`config.mk`:
```
export PLATFORM = ihp-sg13g2
export DESIGN_NAME = exp_diff_serial
export DESIGN_NICKNAME = d
export VERILOG_FILES = /design/src/rtl/exp_diff_serial.sv
export SDC_FILE = /design/constraint.sdc
export NUM_CORES = 1
export LEC_CHECK = 0
export BUFFER_PORTS_ARGS = -buffer_cell sg13g2_buf_2
export CAP_MARGIN = 0
export CORE_MARGIN = 25
export CORE_UTILIZATION = 50
export DETAILED_ROUTE_END_ITERATION = 6
export PLACE_DENSITY_LB_ADDON = 0.25
export SYNTH_ARGS = -nofsm -noshare
export SYNTH_HDL_FRONTEND = slang
export SYNTH_SLANG_ARGS = --single-unit
export TNS_END_PERCENT = 1
```
`constraint.sdc`:
```
create_clock -name clk -period 3.2 [get_ports clk]
set_input_delay 0.32 -clock clk [delete_from_list [all_inputs] [get_ports clk]]
set_output_delay 0.32 -clock clk [all_outputs]
set_load 0.1 [all_outputs]
```
`src/rtl/exp_diff_serial.sv`:
```
// Bit-serial exponent subtractor for the FP add/sub path.
// Produces A-B one bit per clock, LSB first, through a single full-subtractor
// cell, then (only when A<B) serially negates the raw difference to obtain
// the magnitude. Result registers are loaded only on entry to DONE, so the
// visible outputs keep the previous result while an operation is in flight.

module exp_diff_serial #(
    parameter int W     = 8,
    parameter int CNT_W = 4
) (
    input  logic         clk,
    input  logic         rst,
    input  logic         in_valid,
    output logic         in_ready,
    input  logic [W-1:0] a,
    input  logic [W-1:0] b,
    output logic         out_valid,
    input  logic         out_ready,
    output logic [W-1:0] diff,
    output logic [W-1:0] mag,
    output logic         a_lt_b,
    output logic         zero
);

    // state | meaning
    // IDLE  | waiting for operands, in_ready high
    // SUB   | W cycles of serial subtract, LSB first
    // NEG   | W cycles of serial two's-complement negate (only when A<B)
    // DONE  | result presented, out_valid high until out_ready
    localparam logic [1:0] IDLE = 2'd0;
    localparam logic [1:0] SUB  = 2'd1;
    localparam logic [1:0] NEG  = 2'd2;
    localparam logic [1:0] DONE = 2'd3;

    localparam logic [CNT_W-1:0] LAST = CNT_W'(W - 1);

    logic [1:0]       state;
    logic [CNT_W-1:0] cnt;
    logic [W-1:0]     a_sh;
    logic [W-1:0]     b_sh;
    logic [W-1:0]     d_sh;
    logic [W-1:0]     m_sh;
    logic             br;
    logic             carry;

    logic             d_bit;
    logic             br_next;
    logic             m_bit;
    logic             c_next;
    logic [W-1:0]     d_shifted;
    logic [W-1:0]     d_rot;
    logic [W-1:0]     m_shifted;
    logic             last;

    // Handshake flags decode state only; no path from in_valid/out_ready.
    assign in_ready  = (state == IDLE);
    assign out_valid = (state == DONE);

    // Shared serial cells: full subtractor for SUB, incrementer-style negate for NEG.
    always_comb begin
        d_bit     = a_sh[0] ^ b_sh[0] ^ br;
        br_next   = (~a_sh[0] & b_sh[0]) | (~(a_sh[0] ^ b_sh[0]) & br);
        m_bit     = ~d_sh[0] ^ carry;
        c_next    = ~d_sh[0] & carry;
        d_shifted = {d_bit, d_sh[W-1:1]};
        d_rot     = {d_sh[0], d_sh[W-1:1]};
        m_shifted = {m_bit, m_sh[W-1:1]};
        last      = (cnt == LAST);
    end

    // Sequencer and datapath; synchronous reset discards any operation in flight.
    always_ff @(posedge clk) begin
        if (rst) begin
            state  <= IDLE;
            cnt    <= '0;
            br     <= 1'b0;
            carry  <= 1'b0;
            a_sh   <= '0;
            b_sh   <= '0;
            d_sh   <= '0;
            m_sh   <= '0;
            diff   <= '0;
            mag    <= '0;
            a_lt_b <= 1'b0;
            zero   <= 1'b0;
        end else begin
            case (state)
                IDLE: begin
                    if (in_valid) begin
                        a_sh  <= a;
                        b_sh  <= b;
                        d_sh  <= '0;
                        br    <= 1'b0;
                        cnt   <= '0;
                        state <= SUB;
                    end
                end

                SUB: begin
                    a_sh <= a_sh >> 1;
                    b_sh <= b_sh >> 1;
                    d_sh <= d_shifted;
                    br   <= br_next;
                    if (last) begin
                        cnt <= '0;
                        if (br_next) begin
                            // A<B: keep the final borrow in br until NEG finishes.
                            carry <= 1'b1;
                            m_sh  <= '0;
                            state <= NEG;
                        end else begin
                            diff   <= d_shifted;
                            mag    <= d_shifted;
                            zero   <= (d_shifted == '0);
                            a_lt_b <= 1'b0;
                            state  <= DONE;
                        end
                    end else begin
                        cnt <= cnt + 1'b1;
                    end
                end

                NEG: begin
                    // Rotating d_sh leaves it unchanged after W cycles.
                    d_sh  <= d_rot;
                    m_sh  <= m_shifted;
                    carry <= c_next;
                    if (last) begin
                        cnt    <= '0;
                        diff   <= d_rot;
                        mag    <= m_shifted;
                        zero   <= (d_rot == '0);
                        a_lt_b <= br;
                        state  <= DONE;
                    end else begin
                        cnt <= cnt + 1'b1;
                    end
                end

                DONE: begin
                    if (out_ready) begin
                        state <= IDLE;
                    end
                end

                default: begin
                    state <= IDLE;
                end
            endcase
        end
    end

endmodule

```
`ihp-sg13g2_excerpts/config.mk`:
```
# From ihp-sg13g2/config.mk (excerpt)
# The design's config.mk overrides what is set with ?=.
export DONT_USE_CELLS += \
sg13g2_lgcp_1 \
sg13g2_sighold \
sg13g2_slgcp_1 \
sg13g2_dfrbp_2
export IO_PLACER_V ?= Metal2
export IO_PLACER_H ?= Metal3
export MIN_ROUTING_LAYER    ?= Metal2
export MAX_ROUTING_LAYER    ?= Metal5
```
`ihp-sg13g2_excerpts/tech.lef`:
```
# From ihp-sg13g2/lef/sg13g2_tech.lef (excerpt)
LAYER Metal1
  TYPE ROUTING ;
  DIRECTION HORIZONTAL ;
  PITCH 0.42 ;
  WIDTH 0.16 ;
END Metal1
LAYER Metal2
  TYPE ROUTING ;
  DIRECTION VERTICAL ;
  PITCH 0.48 ;
  WIDTH 0.20 ;
END Metal2
LAYER Metal3
  TYPE ROUTING ;
  DIRECTION HORIZONTAL ;
  PITCH 0.42 ;
  WIDTH 0.20 ;
END Metal3
LAYER Metal4
  TYPE ROUTING ;
  DIRECTION VERTICAL ;
  PITCH 0.48 ;
  WIDTH 0.20 ;
END Metal4
LAYER Metal5
  TYPE ROUTING ;
  DIRECTION HORIZONTAL ;
  PITCH 0.42 ;
  WIDTH 0.20 ;
END Metal5
# From ihp-sg13g2/lef/sg13g2_stdcell.lef (excerpt)
SITE CoreSite
  CLASS CORE ;
  SIZE 0.48 BY 3.78 ;
END CoreSite
```
`ihp-sg13g2_excerpts/setRC.tcl`:
```
# From ihp-sg13g2/setRC.tcl (excerpt)
# Resistance in kohm and capacitance in pF, per um of wire. Final timing uses extracted values instead.
set_layer_rc -layer Metal2 -resistance 2.53519E-03 -capacitance 1.69121E-04
set_layer_rc -layer Metal3 -resistance 1.54329E-03 -capacitance 1.82832E-04
set_layer_rc -layer Metal4 -resistance 6.31424E-04 -capacitance 1.66454E-04
set_layer_rc -layer Metal5 -resistance 6.84051E-04 -capacitance 8.57431E-05
set_wire_rc -signal -resistance 2.07259E-03 -capacitance 1.73072E-04
set_wire_rc -clock -resistance 2.48603E-03 -capacitance 1.44812E-04
```
`ihp-sg13g2_excerpts/cells.lib`:
```
/* Parts of the Liberty data used for synthesis and timing (excerpt, values as in the source).
   Cells: for some kinds of gate, the type with the most instances after synthesis. It also covers
   part of the worst setup path after synthesis. Some of that path's arcs have their delay table,
   with only the index points near the path's slews and loads. Of an arc's conditions, only those
   that set its delay on the path are kept. Other cells, attributes and tables are omitted. */
/* ihp-sg13g2/lib/sg13g2_stdcell_typ_1p20V_25C.lib */
library (sg13g2_stdcell_typ_1p20V_25C) {
  delay_model : table_lookup;
  capacitive_load_unit (1,pf);
  leakage_power_unit : "1pW";
  time_unit : "1ns";
  voltage_unit : "1V";
  input_threshold_pct_fall : 50;
  input_threshold_pct_rise : 50;
  nom_temperature : 25;
  nom_voltage : 1.2;
  output_threshold_pct_fall : 50;
  output_threshold_pct_rise : 50;
  slew_lower_threshold_pct_fall : 20;
  slew_lower_threshold_pct_rise : 20;
  slew_upper_threshold_pct_fall : 80;
  slew_upper_threshold_pct_rise : 80;
  operating_conditions (sg13g2_stdcell_typ_1p20V_25C) {
    process : 1;
    temperature : 25;
    voltage : 1.2;
  }
  lu_table_template (TIMING_DELAY_7x7ds1) {
    variable_1 : input_net_transition;
    variable_2 : total_output_net_capacitance;
  }
  cell (sg13g2_a21o_1) {
    area : 12.7008;
    pin (X) {
      direction : "output";
      function : "((A1*A2)+B1)";
      max_capacitance : 0.3;
      timing () {
        related_pin : "B1";
        timing_sense : positive_unate;
        timing_type : combinational;
        when : "(A1 * !A2)";
        cell_rise (TIMING_DELAY_7x7ds1) {
          index_1 ("0.3294, 0.6408, 1.263");
          index_2 ("0.001, 0.0234");
          values ( \
            "0.137853, 0.21279", \
            "0.178423, 0.263195", \
            "0.22932, 0.331993" \
          );
        }
      }
    }
    pin (A1) {
      direction : "input";
      capacitance : 0.00271758;
    }
    pin (A2) {
      direction : "input";
      capacitance : 0.00280734;
    }
    pin (B1) {
      direction : "input";
      capacitance : 0.00263163;
    }
  }
  cell (sg13g2_a21oi_1) {
    area : 9.072;
    cell_leakage_power : 114.477;
    pin (Y) {
      direction : "output";
      function : "!((A1*A2)+B1)";
      max_capacitance : 0.3;
    }
    pin (A1) {
      direction : "input";
      capacitance : 0.00301392;
    }
    pin (A2) {
      direction : "input";
      capacitance : 0.00304949;
    }
    pin (B1) {
      direction : "input";
      capacitance : 0.00287829;
    }
  }
  cell (sg13g2_a22oi_1) {
    area : 10.8486;
    pin (Y) {
      direction : "output";
      function : "!((A1*A2)+(B1*B2))";
      max_capacitance : 0.3;
      timing () {
        related_pin : "B1";
        timing_sense : negative_unate;
        timing_type : combinational;
        when : "(A1 * !A2)";
        cell_fall (TIMING_DELAY_7x7ds1) {
          index_1 ("0.0966, 0.174, 0.3294");
          index_2 ("0.001, 0.0234");
          values ( \
            "0.0650739, 0.169775", \
            "0.0807496, 0.201356", \
            "0.101953, 0.253105" \
          );
        }
      }
    }
    pin (A1) {
      direction : "input";
      capacitance : 0.00310361;
    }
    pin (A2) {
      direction : "input";
      capacitance : 0.00309569;
    }
    pin (B1) {
      direction : "input";
      capacitance : 0.00303787;
    }
    pin (B2) {
      direction : "input";
      capacitance : 0.00301539;
    }
  }
  cell (sg13g2_buf_1) {
    area : 7.2576;
    pin (X) {
      direction : "output";
      function : "A";
      max_capacitance : 0.3;
      timing () {
        related_pin : "A";
        timing_sense : positive_unate;
        timing_type : combinational;
        cell_fall (TIMING_DELAY_7x7ds1) {
          index_1 ("0.0186, 0.0966, 0.174");
          index_2 ("0.0234, 0.039, 0.0648");
          values ( \
            "0.107891, 0.142774, 0.200168", \
            "0.142136, 0.177085, 0.234525", \
            "0.163464, 0.198522, 0.256115" \
          );
        }
      }
    }
    pin (A) {
      direction : "input";
      capacitance : 0.00226339;
    }
  }
  cell (sg13g2_buf_8) {
    area : 23.5872;
    pin (X) {
      direction : "output";
      function : "A";
      max_capacitance : 2.4;
      timing () {
        related_pin : "A";
        timing_sense : positive_unate;
        timing_type : combinational;
        cell_rise (TIMING_DELAY_7x7ds1) {
          index_1 ("0.0186, 0.0966");
          index_2 ("0.001, 0.1872");
          values ( \
            "0.0558704, 0.128711", \
            "0.0936785, 0.167695" \
          );
        }
      }
    }
    pin (A) {
      direction : "input";
      capacitance : 0.00856578;
    }
  }
  cell (sg13g2_dfrbpq_1) {
    area : 48.9888;
    cell_leakage_power : 510.516;
    pin (Q) {
      direction : "output";
      function : "IQ";
      max_capacitance : 0.3;
      timing () {
        related_pin : "CLK";
        timing_sense : non_unate;
        timing_type : rising_edge;
        cell_rise (TIMING_DELAY_7x7ds1) {
          index_1 ("0.0186, 0.0966");
          index_2 ("0.001, 0.0234, 0.039");
          values ( \
            "0.156312, 0.221556, 0.264872", \
            "0.193883, 0.259702, 0.303134" \
          );
        }
      }
    }
    pin (CLK) {
      direction : "input";
      capacitance : 0.00276968;
    }
    pin (D) {
      direction : "input";
      capacitance : 0.00141962;
    }
    pin (RESET_B) {
      direction : "input";
      capacitance : 0.00508666;
    }
    ff (IQ,IQN) {
      clear : "RESET_B'";
      clocked_on : "CLK";
      next_state : "D";
    }
  }
  cell (sg13g2_inv_1) {
    area : 5.4432;
    pin (Y) {
      direction : "output";
      function : "!(A)";
      max_capacitance : 0.3;
      timing () {
        related_pin : "A";
        timing_sense : negative_unate;
        timing_type : combinational;
        cell_fall (TIMING_DELAY_7x7ds1) {
          index_1 ("0.0186, 0.0966");
          index_2 ("0.001, 0.0234, 0.039");
          values ( \
            "0.0198838, 0.0721482, 0.106608", \
            "0.0396842, 0.11785, 0.155482" \
          );
        }
      }
    }
    pin (A) {
      direction : "input";
      capacitance : 0.00286745;
    }
  }
  cell (sg13g2_mux2_1) {
    area : 18.144;
    cell_leakage_power : 246.339;
    pin (X) {
      direction : "output";
      function : "(!S*A0)+(S*A1)";
      max_capacitance : 0.3;
    }
    pin (A0) {
      direction : "input";
      capacitance : 0.00278055;
    }
    pin (A1) {
      direction : "input";
      capacitance : 0.00288461;
    }
    pin (S) {
      direction : "input";
      capacitance : 0.00505031;
    }
  }
  cell (sg13g2_nand2_1) {
    area : 7.2576;
    cell_leakage_power : 81.2456;
    pin (Y) {
      direction : "output";
      function : "!(A*B)";
      max_capacitance : 0.3;
    }
    pin (A) {
      direction : "input";
      capacitance : 0.00288593;
    }
    pin (B) {
      direction : "input";
      capacitance : 0.00297812;
    }
  }
  cell (sg13g2_nor2_1) {
    area : 7.2576;
    cell_leakage_power : 82.9235;
    pin (Y) {
      direction : "output";
      function : "!(A+B)";
      max_capacitance : 0.3;
      timing () {
        related_pin : "B";
        timing_sense : negative_unate;
        timing_type : combinational;
        cell_rise (TIMING_DELAY_7x7ds1) {
          index_1 ("0.0186, 0.0966, 0.174");
          index_2 ("0.001, 0.0234, 0.039, 0.0648, 0.108");
          values ( \
            "0.0354437, 0.167884, 0.257977, 0.406183, 0.654438", \
            "0.0583183, 0.203188, 0.293381, 0.442158, 0.690831", \
            "0.0706742, 0.236449, 0.327929, 0.476635, 0.725244" \
          );
        }
      }
    }
    pin (A) {
      direction : "input";
      capacitance : 0.00304068;
    }
    pin (B) {
      direction : "input";
      capacitance : 0.00291906;
    }
  }
}
```
Cells and area after synthesis, for the excerpt's cell types
{"lib_cell": "nor2_1", "count": 62, "area_um2": 450.0}
{"lib_cell": "dfrbpq_1", "count": 57, "area_um2": 2792.4}
{"lib_cell": "nand2_1", "count": 34, "area_um2": 246.8}
{"lib_cell": "a21oi_1", "count": 26, "area_um2": 235.9}
{"lib_cell": "mux2_1", "count": 15, "area_um2": 272.2}
{"lib_cell": "buf_1", "count": 15, "area_um2": 108.9}
{"lib_cell": "a22oi_1", "count": 10, "area_um2": 108.5}
{"lib_cell": "inv_1", "count": 8, "area_um2": 43.5}
{"lib_cell": "buf_8", "count": 4, "area_um2": 94.3}
{"lib_cell": "a21o_1", "count": 4, "area_um2": 50.8}
{"lib_cell": "other types (17)", "count": 84, "area_um2": 869.1}
{"lib_cell": "total", "count": 319, "area_um2": 5272.3}

Cell delays on the worst setup path before layout
OpenSTA, ideal clock, no wires.
{"block": "synth_launch", "path_type": "register to register", "launch_clock_arrival_ns": 0.0000}
{"lib_cell": "dfrbpq_1", "pins": "CLK to Q", "edges": "rise to rise", "input_slew_ns": 0.0000, "output_load_pF": 0.0087, "arc_delay_ns": 0.1698, "t_out_ns": 0.1698}
{"lib_cell": "buf_8", "pins": "A to X", "edges": "rise to rise", "input_slew_ns": 0.0467, "output_load_pF": 0.0304, "arc_delay_ns": 0.0811, "t_out_ns": 0.2508}
{"lib_cell": "inv_1", "pins": "A to Y", "edges": "rise to fall", "input_slew_ns": 0.0298, "output_load_pF": 0.0051, "arc_delay_ns": 0.0330, "t_out_ns": 0.2838}
{"lib_cell": "buf_1", "pins": "A to X", "edges": "fall to fall", "input_slew_ns": 0.0243, "output_load_pF": 0.0292, "arc_delay_ns": 0.1234, "t_out_ns": 0.4072}
{"lib_cell": "nor2_1", "pins": "B to Y", "edges": "fall to rise", "input_slew_ns": 0.0972, "output_load_pF": 0.1058, "arc_delay_ns": 0.6784, "t_out_ns": 1.0856}
{"lib_cell": "a21o_1", "pins": "B1 to X", "edges": "rise to rise", "input_slew_ns": 0.8688, "output_load_pF": 0.0190, "arc_delay_ns": 0.2707, "t_out_ns": 1.3563}
{"lib_cell": "a22oi_1", "pins": "B1 to Y", "edges": "rise to fall", "input_slew_ns": 0.1036, "output_load_pF": 0.0028, "arc_delay_ns": 0.0752, "t_out_ns": 1.4315}
{"lib_cell": "nor2_1", "pins": "B to Y", "edges": "fall to rise", "input_slew_ns": 0.0661, "output_load_pF": 0.0014, "arc_delay_ns": 0.0519, "t_out_ns": 1.4834}
{"block": "synth_capture", "t_arrival_ns": 1.4834, "required_time_ns": 3.0776, "slack_ns": 1.5942}

==> impl_metrics.toml <==
[sta]
maxSlewHeadroom_pct = 84.41
drv_fanout = 1
hold_ws_ns = 0.1447
period_share_pct = 51.69
maxSlewViolCount = 0
rsz0062_at_grt = "no"
final_hold_viol_count = 0
timing.final.crit_period_ns = 1.654
final-setup-viol-count = 0
worstMarginPinSlew_ns = 0.3908
finalSetupTns_ns = 0
finClkSkew_ns = 0.004503
setup_slack_ns = 1.546
fmax_mhz = 604.5

[worst_setup_path]
crit_end = "mag[3]"
cp.required_ns = 3.41
crit_path_max_fanout = 8
cp-start-kind = "flip-flop"
r2r_end = "mag[3]"
endpoint_kind = "flip-flop"
r2r_cells = 8
reg2reg_slack_ns = 1.55
crit_start = "state[0]"
critical_path_class = "reg -> reg"
crit_arrival_ns = 1.87
rr_startpoint = "state[0]"

[cts]
cts.htree.levels = 4
clock-root-buffer = "buf_4"
path_clk_slew_ns = 0.03
cts.sinks = 57
clk_latency_ns = 0.33
postCtsHoldBufs = 0
cts_buffers = 17
cts_resized = 0
clock_path_buffers = 2
post-cts-setup-buffers = 0
cts_tree = "done"

[global_routing]
use_metal4_pct = 0
grt-ovfl-total = 0
track_usage_pct = 5.814
antenna_found_initial = 0
grt_pass1_wl_microns = 15440
grt_pass1_vias = 2448
metal3_usage_pct = 8.654
busiest_layer = "Metal2"
grt_max_degree = 17
grt_use_metal2_pct = 15.38

[logic_synthesis]
ys_warn_count = 1
ys_seq_area_share_pct = 52.96
yosys_most_used_dff = "dfrbpq_1"
synth_area_sq_um = 5273
ys_seq_elements = 57
ys_types = 27
netlist_instances = 319
synth.avg_cell_area_sq_um = 16.53

[floorplan]
ios = 40
die_h_microns = 152.7
core_sq_um = 10050
floorplan.initialDensity_pct = 52.47
dieArea_sq_um = 23310
n_tap_cell = 0
core.rowCount = 26
die_w_microns = 152.7

[run_status]
violations = "fanout limit"
outcome = "finished, violations left"

[final_layout]
area_delta_synth_final_pct = 21.68
drive_gt1_share_pct = 12.93
num-nets-final = 456
finish.utilization_pct = 63.85
fin_cells = 441
diodes = 0

[place]
pre_cts_slack_ns = 1.563
gp_congestion = 0.4949
dp.cells = 417
io_buffers = 39
dp_hpwl_microns = 7311

[drt]
wirelength_microns = 9482
ant_nets = 0
drt_iter0_markers = 178
drt-wirelength-per-cell_microns = 21.50
dr.pass1.iters = 4
dr_total_vias = 2467
viasPerCell = 5.594
drc = 0

[power_and_ir_drop]
irDropWorstVdd_v = 0.002203
leakage_nw = 255.9
power_density_nw_per_um2 = 262.1

[hold_path]
hold_path.class = "in -> reg"

[job]
cap_violations = 0
## per-stage QoR
step                cell area (sq um)  power (mW)
floorplan                        5679       1.073
global placement                 5986       1.096
detailed placement               5986       1.098
CTS                              6416       1.692
global route                     6416       1.742
finish                           6416       1.682
## area by class of cell
| class | count | area, sq um |
|---|---|---|
| Multi-Input combinational cell | 232 | 2208 |
| Fill cell | 530 | 3632 |
| Clock inverter | 7 | 38.10 |
| Timing Repair Buffer | 63 | 528.0 |
| Inverter | 8 | 43.55 |
| Sequential cell | 57 | 2792 |
| Clock buffer | 17 | 391.9 |
| Tie cell | 57 | 413.7 |
## placed cells by master (no fill, tap or decap)
cell and n:
a221oi_1 2, nand2b_1 2, inv_1 15, or2_1 1, mux2_1 15, buf_2 39, nor2b_1 6, and4_1 1
nor3_1 29, nand3_1 6, nand2_1 34, dfrbpq_1 57, xor2_1 3, nor4_1 5, o21ai_1 6, nor2_1 62
a22oi_1 10, buf_4 1, a21o_1 4, xnor2_1 2, a21oi_1 26, a21oi_2 1, and3_1 7, and2_1 3
nand3b_1 7, buf_1 24, tiehi 57, buf_8 16
## flip-flops by register name, summed over array words and instances (netlist names), 2 cells and up
signal  flops
mag         8
diff        8
d_sh        8
state       2
cnt         4
m_sh        7
b_sh        8
a_sh        8
## power breakdown
part           switching (mW)  internal (mW)  total [mW]
registers              0.0103          0.989       0.999
clock network           0.209          0.382       0.592
logic                  0.0529         0.0377      0.0907
## kinds of logic after synthesis
kind of cell | synth area share [%]
AND/OR/NAND/NOR | 25.98
flip-flops | 52.96
AO/OA/AOI/OAI | 9.353
buffers and inverters | 5.024
multiplexers | 5.162
XOR/XNOR | 1.377
other | 0.1377
## critical path, cell delays in order, from the launching register on
cell      delay, ns
dfrbpq_1       0.22
buf_1          0.18
xor2_1         0.31
nand3_1        0.18
a21oi_2        0.11
buf_1          0.16
buf_1          0.18
and3_1         0.15
nor3_1         0.03
## cells in the mapped netlist, types with 2 or more instances
library cell  instances  area [sq um]
buf_2                 2         18.14
nor4_1                5         54.43
a21oi_1              26         235.9
nand3_1               6         54.43
a221oi_1              2         29.03
dfrbpq_1             57          2792
and3_1                7         88.91
nor2_1               62         450.0
mux2_1               15         272.2
nand3b_1              7         88.91
nand2_1              34         246.8
buf_8                 4         94.35
xor2_1                3         43.55
xnor2_1               2         29.03
nor2b_1               6         54.43
inv_1                 8         43.55
nand2b_1              2         18.14
buf_1                15         108.9
nor3_1               29         263.1
o21ai_1               6         54.43
a21o_1                4         50.80
and2_1                3         27.22
a22oi_1              10         108.5
## routing by layer
metal | routed length [microns] | vias up
Metal3 | 3959 | 47
Metal4 | 190 | 0
Metal2 | 5333 | 1102
Metal1 | - | 1318
Metal5 | 0 | -
## worst min path at each step
stage | slack, ns | start | end | cells past startpoint
after CTS | 0.14 | rst | m_sh[1] | 2
final | 0.14 | rst | m_sh[1] | 2
after global placement | 0.27 | cnt[3] | cnt[3] | 2
after global routing | 0.12 | rst | m_sh[1] | 2
after floorplan | 0.25 | cnt[3] | cnt[3] | 2
after detailed placement | 0.27 | cnt[3] | cnt[3] | 2
Power figures use the tool's default switching activity.
